**src/rtl/rf_dump_engine.sv**
```systemverilog
// Streams a range of CPU register-file entries out as {addr, data} beats over valid/ready.
// Optional trailing XOR checksum beat when RF_DUMP_CHECKSUM_EN is defined.
module rf_dump_engine #(
  parameter int unsigned ADDR_W = 5,
  parameter int unsigned DATA_W = 32
) (
  input  logic              clk,
  input  logic              rst,
  input  logic              start,
  input  logic [ADDR_W-1:0] first_addr,
  input  logic [ADDR_W-1:0] last_addr,
  output logic              busy,
  output logic              done,
  output logic [ADDR_W-1:0] debug_ra,
  input  logic [DATA_W-1:0] debug_rd,
  output logic              out_valid,
  input  logic              out_ready,
  output logic [ADDR_W-1:0] out_addr,
  output logic [DATA_W-1:0] out_data,
  output logic              out_last,
  output logic              out_is_sum
);

`ifdef RF_DUMP_CHECKSUM_EN
  typedef enum logic [2:0] {IDLE, FETCH, SEND, SUM, DONE} state_t;
`else
  typedef enum logic [2:0] {IDLE, FETCH, SEND, DONE} state_t;
`endif

  state_t            state, state_d;
  logic [ADDR_W-1:0] cur, cur_d;
  logic [ADDR_W-1:0] lim, lim_d;
  logic              busy_d, done_d;
  logic [ADDR_W-1:0] debug_ra_d;
  logic              out_valid_d, out_last_d;
  logic [ADDR_W-1:0] out_addr_d;
  logic [DATA_W-1:0] out_data_d;
`ifdef RF_DUMP_CHECKSUM_EN
  logic [DATA_W-1:0] acc, acc_d;
  logic              is_sum, is_sum_d;
`endif

  // State and registered outputs
  always_ff @(posedge clk) begin
    if (rst) begin
      state     <= IDLE;
      cur       <= '0;
      lim       <= '0;
      busy      <= 1'b0;
      done      <= 1'b0;
      debug_ra  <= '0;
      out_valid <= 1'b0;
      out_addr  <= '0;
      out_data  <= '0;
      out_last  <= 1'b0;
`ifdef RF_DUMP_CHECKSUM_EN
      acc       <= '0;
      is_sum    <= 1'b0;
`endif
    end else begin
      state     <= state_d;
      cur       <= cur_d;
      lim       <= lim_d;
      busy      <= busy_d;
      done      <= done_d;
      debug_ra  <= debug_ra_d;
      out_valid <= out_valid_d;
      out_addr  <= out_addr_d;
      out_data  <= out_data_d;
      out_last  <= out_last_d;
`ifdef RF_DUMP_CHECKSUM_EN
      acc       <= acc_d;
      is_sum    <= is_sum_d;
`endif
    end
  end

  // Next-state and next-output logic; out_data doubles as the captured RF value
  always_comb begin
    state_d     = state;
    cur_d       = cur;
    lim_d       = lim;
    busy_d      = busy;
    done_d      = 1'b0;
    debug_ra_d  = debug_ra;
    out_valid_d = out_valid;
    out_addr_d  = out_addr;
    out_data_d  = out_data;
    out_last_d  = out_last;
`ifdef RF_DUMP_CHECKSUM_EN
    acc_d       = acc;
    is_sum_d    = is_sum;
`endif
    case (state)
      IDLE: begin
        debug_ra_d = '0;
        busy_d     = 1'b0;
        if (start) begin
          if (first_addr <= last_addr) begin
            cur_d      = first_addr;
            lim_d      = last_addr;
            debug_ra_d = first_addr;
            busy_d     = 1'b1;
            state_d    = FETCH;
`ifdef RF_DUMP_CHECKSUM_EN
            acc_d      = '0;
`endif
          end else begin
            done_d  = 1'b1;
            state_d = DONE;
          end
        end
      end
      FETCH: begin
        out_valid_d = 1'b1;
        out_addr_d  = cur;
        out_data_d  = debug_rd;
`ifdef RF_DUMP_CHECKSUM_EN
        out_last_d  = 1'b0;
`else
        out_last_d  = (cur == lim);
`endif
        debug_ra_d  = '0;
        state_d     = SEND;
      end
      SEND: begin
        if (out_ready) begin
          out_valid_d = 1'b0;
          out_last_d  = 1'b0;
          if (cur == lim) begin
`ifdef RF_DUMP_CHECKSUM_EN
            acc_d       = acc ^ out_data;
            out_valid_d = 1'b1;
            out_addr_d  = '0;
            out_data_d  = acc ^ out_data;
            out_last_d  = 1'b1;
            is_sum_d    = 1'b1;
            state_d     = SUM;
`else
            done_d      = 1'b1;
            busy_d      = 1'b0;
            state_d     = DONE;
`endif
          end else begin
`ifdef RF_DUMP_CHECKSUM_EN
            acc_d      = acc ^ out_data;
`endif
            cur_d      = cur + ADDR_W'(1);
            debug_ra_d = cur + ADDR_W'(1);
            state_d    = FETCH;
          end
        end
      end
`ifdef RF_DUMP_CHECKSUM_EN
      SUM: begin
        if (out_ready) begin
          out_valid_d = 1'b0;
          out_last_d  = 1'b0;
          is_sum_d    = 1'b0;
          done_d      = 1'b1;
          busy_d      = 1'b0;
          state_d     = DONE;
        end
      end
`endif
      DONE: begin
        busy_d  = 1'b0;
        state_d = IDLE;
      end
      default: state_d = IDLE;
    endcase
  end

`ifdef RF_DUMP_CHECKSUM_EN
  assign out_is_sum = is_sum;
`else
  assign out_is_sum = 1'b0;
`endif

endmodule
```
**config.mk**
```make
export PLATFORM = asap7
export DESIGN_NAME = rf_dump_engine
export DESIGN_NICKNAME = d
export VERILOG_FILES = /design/src/rtl/rf_dump_engine.sv
export SDC_FILE = /design/constraint.sdc
export NUM_CORES = 1
export LEC_CHECK = 0
export BUFFER_PORTS_ARGS = -buffer_cell BUFx2_ASAP7_75t_R
export CORE_ASPECT_RATIO = 2
export CORE_UTILIZATION = 48
export CORNER = WC
export CTS_CLUSTER_DIAMETER = 30
export DETAILED_ROUTE_END_ITERATION = 16
export GPL_ROUTABILITY_DRIVEN = 0
export PLACE_DENSITY_LB_ADDON = 0.25
export SYNTH_ARGS = -nofsm -noshare
export SYNTH_HDL_FRONTEND = slang
export SYNTH_SLANG_ARGS = --single-unit
```
**constraint.sdc**
```tcl
# times in ps, capacitances in fF
create_clock -name clk -period 410 [get_ports clk]
set_input_delay 61.5 -clock clk [delete_from_list [all_inputs] [get_ports clk]]
set_output_delay 61.5 -clock clk [all_outputs]
set_load 2 [all_outputs]
```
Word level (Yosys, flattened, before mapping)
Cells that the tools add are included.

Bits in registers: 59. Output and inout port bits: 47. Logic and storage cells: 58.

Add/subtract/negate cells: 1. Magnitude comparators: 1. Eq/ne operators: 9. Multiplexer cells: 26. Reduce and logical (&&, ||, !) cells: 11.

Operators with widths (number): two-way mux 5 bit (6); case mux 5 bit (3 select lines) (1); inequality test 2 bit, second input constant (5); case mux 5 bit (2 select lines) (1); two-way mux 1 bit (9); case mux 3 bit (3 select lines) (1); AND reduction 3 bit (3); == test 3 x 2 -> 1 bit, second input constant (2); two-way mux 3 bit (2); case mux 1 bit (2 select lines) (3); nonzero test 3 bit (2); adder 5 x 1 -> 5 bit, second input constant (1); == test 5 bit (1); less-or-equal comparator 5 bit (1); AND reduction 5 bit (1); two-way mux 2 bit (2); AND reduction 2 bit (2); nonzero test 2 bit (2); == test 3 x 1 -> 1 bit, second input constant (1); logical NOT 3 bit (1); case mux 1 bit (3 select lines) (1).

Depth between registers and ports, before layout
Word-level depth: 4. Gate-level depth with buffers: 8.

Least setup slack after synthesis
No wires, ideal clock.

Kind: register to register. Start: register state[1]. End: register cur[0]. Data arrival time: 418.6 ps. Required time: 402.1 ps. Path slack: -16.5 ps. Stages on the path, launching flop included: 9. Buffers on the path: 2. Cell sequence: DFFHQNx1 > BUFx6f > AND2x4 > OA21x2 > OA211x2 > OR3x2 > OR3x1 > OA211x2 > BUFx6f.

Cells in the longest elaborated chain, start to end: 3. Elaborated cells between the ends (all ways): 9.

Ends and longest elaborated chain: start, declared (line 30) `state_t state, state_d;`; start signal, assigned (line 61) `state <= state_d;`; == test 3 x 2 -> 1 bit / logical NOT 3 bit (equally long branches) (line 94) `case (state)`; inequality test 2 bit (no line) / nonzero test 2 bit (equally long branches); AND reduction 5 bit (no line); end signal, assigned (line 62) `cur <= cur_d;`; end, declared (line 31) `logic [ADDR_W-1:0] cur, cur_d;`.

Parallel ways exist; a longest one is shown, timed or not. A chain may end at the register's enable or synchronous reset.

Worst setup path in the final report
Start: register cur[1]. End: register cur[0].

Cells in the longest elaborated chain, start to end: 3.

Ends and longest elaborated chain: == test 5 bit (line 130) `if (cur == lim) begin`; inequality test 2 bit (no line); AND reduction 5 bit (no line).

No other way between the ends.

==> metrics.md <==
| Metric | Value |
|---|---|
| Area growth from synthesis to layout | `17.37%` |
| Initial core utilization | `0.4928` |
| First-pass iteration count of the detailed router | `4` |
| M4 Resource Use GR | `0.02650` |
| Net Count, Synth | `between 400 and 500` |
| Final setup violation count | `0` |
| Global Route Usage Sum | `0.08346` |
| Required time worst endpoint | `478 ps` |
| Num rows | `49` |
| Post-layout utilization of the core | `0.5784` |
| Max cap viols | `0` |
| Period Utilization, post-route | `0.9850` |
| Most instantiated cells after synthesis | `BUFx2_ASAP7_75t_R (65), INVx1_ASAP7_75t_R (61), DFFHQNx1_ASAP7_75t_R (58)` |
| Remaining global-route overflow | `0` |
| Number of filler instances in the final layout | `roughly 500` |
| Post-layout worst setup margin | `6.141 ps` |
| Type of destination of the critical path | `flop` |
| Most repeated cell in the gate-level netlist after synthesis | `BUFx2_ASAP7_75t_R` |
| Hold-critical path depth | `2` |
| Hold-critical path endpoint | `lim[4]` |
| Number of global-route vias before repair | `2987` |
| Relative slew slack | `0.2767` |
| Antenna viol nets, final | `0` |
| CP max FO | `7` |
| Power density normalized to cell area | `8085 nW/um^2` |
| Cell area after synthesis | `about 43 sq um` |
| Reg2reg path depth | `6` |
| Flip-flop cell with the highest count after synthesis | `DFFHQNx1_ASAP7_75t_R` |
| Endpoint of the worst register-to-register path | `cur[0]` |
| CTS buffer count | `9` |
| Final setup TNS | `0 ps` |
| Leakage | `630.0 nW` |
| Vias per std cell | `around 6.1` |
| Skew final | `6.022 ps` |
| Routed wirelength normalized by instance count | `1.745 um` |
| M2 Usage GRT | `0.1443` |
| Cell count after synthesis | `365` |
| Async set-reset flop share out of synthesis | `0` |
| Critical Path Source Type | `flop` |
| Post-layout minimum cycle time | `approximately 400 ps` |
| Flop-to-flop setup slack | `6 ps` |
| Via count | `3136` |
| Number of input and output port buffers inserted | `about 90` |
| Distinct cell type count of the synthesized netlist | `29` |
| Hold Path Class | `in2reg` |
| Measured slew at the worst slew-check pin | `231.5 ps` |
| Number of warnings issued by yosys | `1` |
| M3 Use GR | `0.1862` |
| Maximum number of buffers from clock root to sink | `2` |
| Final hold violations | `0` |
| Final number of max-transition violations | `0` |
| Core Region | `87.87 sq um` |
| Maximum VDD drop | `2.286 mV` |
| Cell with the largest stage delay on the worst path | `DFFHQNx1_ASAP7_75t_R` |
| Root cell of the clock tree | `BUFx4_ASAP7_75t_R` |
| Startpoint-to-endpoint class of the critical path | `reg2reg` |
| CTS clock-pin slew for the worst setup and hold paths | `about 30 ps` |
| Largest cells by area after synthesis | `DFFHQNx1_ASAP7_75t_R (39%), OA211x2_ASAP7_75t_R (15%), BUFx2_ASAP7_75t_R (11%)` |
| DRC | `0` |
| Number of design-rule violations left by the first detailed-router iteration | `64` |
| Final wirelength | `904 um` |
| Delay of the slowest critical-path stage | `102 ps` |
| Min-Delay Startpoint | `last_addr[4]` |
| Nets@finish | `461` |
| Critical path data arrival time | `472 ps` |
| Die boundary height | `approximately 15 um` |
| Half-perimeter wire length of the detailed placement result | `691.4 um` |
| Global-route wire length before repair | `1402 um` |
| TritonCTS clock tree | `done` |
| Maximum number of pins on one net before global-route repair | `54` |
| Final antenna diode count | `0` |
| Mean Syn Cell Area | `~0.12 sq um` |
| Area enclosed by the die boundary | `134.5 sq um` |
| GRT busiest layer | `M3` |
| Highest attainable clock frequency | `around 2.5 GHz` |
| Worst slack at placement | `5.637 ps` |
| Cell breakdown of the critical path | `XNOR2x2 -> AND4x1 -> AND3x1 -> OR3x2 -> NOR2x1 -> OA211x2` |
| Run status | `completed` |
| Clock network latency to the later pin of the worst-skew pair | `89 ps` |
| Startpoint of the worst register-to-register path | `cur[1]` |
| I/O pins | `93` |
| Post-synthesis sequential area ratio | `0.3906` |
| Leading area contributor after synthesis | `DFFHQNx1_ASAP7_75t_R` |
| FF+latch area | `16.93 sq um` |
| Seq cells post-synth | `58` |
| Overall die width | `8.716 um` |
| Setup repair after global routing missed its margin | `false` |
| Multi-input gate area | `18.15 sq um` |
| Fraction of layout instances using a drive strength above 1 | `0.4905` |
| Clock sink count | `58` |
| Area fraction of the dominant cell type after synthesis | `0.3906` |
| H-tree depth | `3` |
## per-stage QoR
stage | area [sq um] | instances | hold WS [ps] | power [mW]
floorplan | 43.30 | 365 | 52.82 | 0.2798
global placement | 48.25 | 496 | 77.91 | 0.2932
detailed placement | 48.25 | 496 | 79.35 | 0.2941
CTS | 50.37 | 513 | 20.59 | 0.4091
global route | 50.83 | 518 | 16.06 | 0.4230
finish | 50.83 | 518 | 21.82 | 0.4109
## power breakdown
| part | internal [mW] | switching, mW |
|---|---|---|
| logic | 0.0620 | 0.0608 |
| registers | 0.160 | 0.00868 |
| clock network | 0.0697 | 0.0489 |
## kinds of logic (layout without fill, tap and decap cells)
logic type / Yosys count / count (layout) / synth area share
buffers and inverters: 132 / 187 / 0.1892
AO/OA/AOI/OAI: 92 / 92 / 0.2391
AND/OR/NAND/NOR: 75 / 75 / 0.1542
flip-flops: 58 / 58 / 0.3906
XOR/XNOR: 7 / 7 / 0.02593
other: 1 / 1 / 0.001010
## worst max path at each step
| stage | from | end | slack [ps] | cells past startpoint |
|---|---|---|---|---|
| after floorplan | state[1] | cur[0] | -17 | 8 |
| after global placement | state[1] | cur[4] | 13 | 6 |
| after detailed placement | cur[1] | debug_ra[2] | 6 | 5 |
| after CTS | cur[1] | debug_ra[2] | 4 | 6 |
| after global routing | cur[1] | cur[2] | 0.2 | 6 |
| final | cur[1] | cur[0] | 6 | 6 |
## cells in the final DEF, fill, tap and decap left out, types with 2 or more instances in the layout
cell type             Yosys  routed
BUFx2_ASAP7_75t_R        65     106
INVx1_ASAP7_75t_R        61      60
DFFHQNx1_ASAP7_75t_R     58      57
OA211x2_ASAP7_75t_R      54      54
OR3x1_ASAP7_75t_R        37      37
AO21x1_ASAP7_75t_R       20      20
NAND2x1_ASAP7_75t_R      17      17
BUFx4_ASAP7_75t_R         0       9
AND2x2_ASAP7_75t_R        6       6
XNOR2x2_ASAP7_75t_R       6       6
AND3x1_ASAP7_75t_R        6       6
AOI21x1_ASAP7_75t_R       5       5
OA21x2_ASAP7_75t_R        4       4
BUFx4f_ASAP7_75t_R        0       3
INVx2_ASAP7_75t_R         1       2
NOR2x1_ASAP7_75t_R        2       2
AO22x1_ASAP7_75t_R        2       2
OR4x1_ASAP7_75t_R         2       2
OR2x2_ASAP7_75t_R         2       2
OAI21x1_ASAP7_75t_R       2       2
INVx3_ASAP7_75t_R         0       2
BUFx3_ASAP7_75t_R         0       2
## cell type report
cell class / count / share of cell area
inverters: 62 / 0.05393
multi-input cells: 174 / 0.3571
clock inverters: 2 / 0.002869
tie cells: 1 / 0.0008606
well taps: 98 / 0.05622
flip-flops and latches: 58 / 0.3330
clock buffers: 14 / 0.03758
repair buffers: 109 / 0.1583
## sequential cells by signal (all words and copies together), names as in the netlist
name and count:
debug_ra 5, out_valid 1, state 2, out_addr 5, cur 5, out_data 32
done 1, busy 1, lim 5, out_last 1
## critical path: cells and delay by family, from the launching register on
kind,cells,cell delay (ps)
compound gates,1,48
flops,1,102
simple gates,4,170
xor+xnor,1,63
## per-layer routing
layer	routed length [um]	up-vias	part of all wire
M6	0	0	0
M3	489	173	0.54
M7	0	-	0
M1	-	1270	-
M5	64	0	0.071
M2	293	1628	0.32
M4	56	65	0.062
## timing repair
item | 4_1_cts | 5_1_grt
setup buffers | 0 | 5
resized for setup | 0 | 1
hold endpoints to repair | 1 | 0
endpoints found under the setup margin | 0 | 9
hold buffers | 1 | 0
Power figures use the tool's default switching activity.
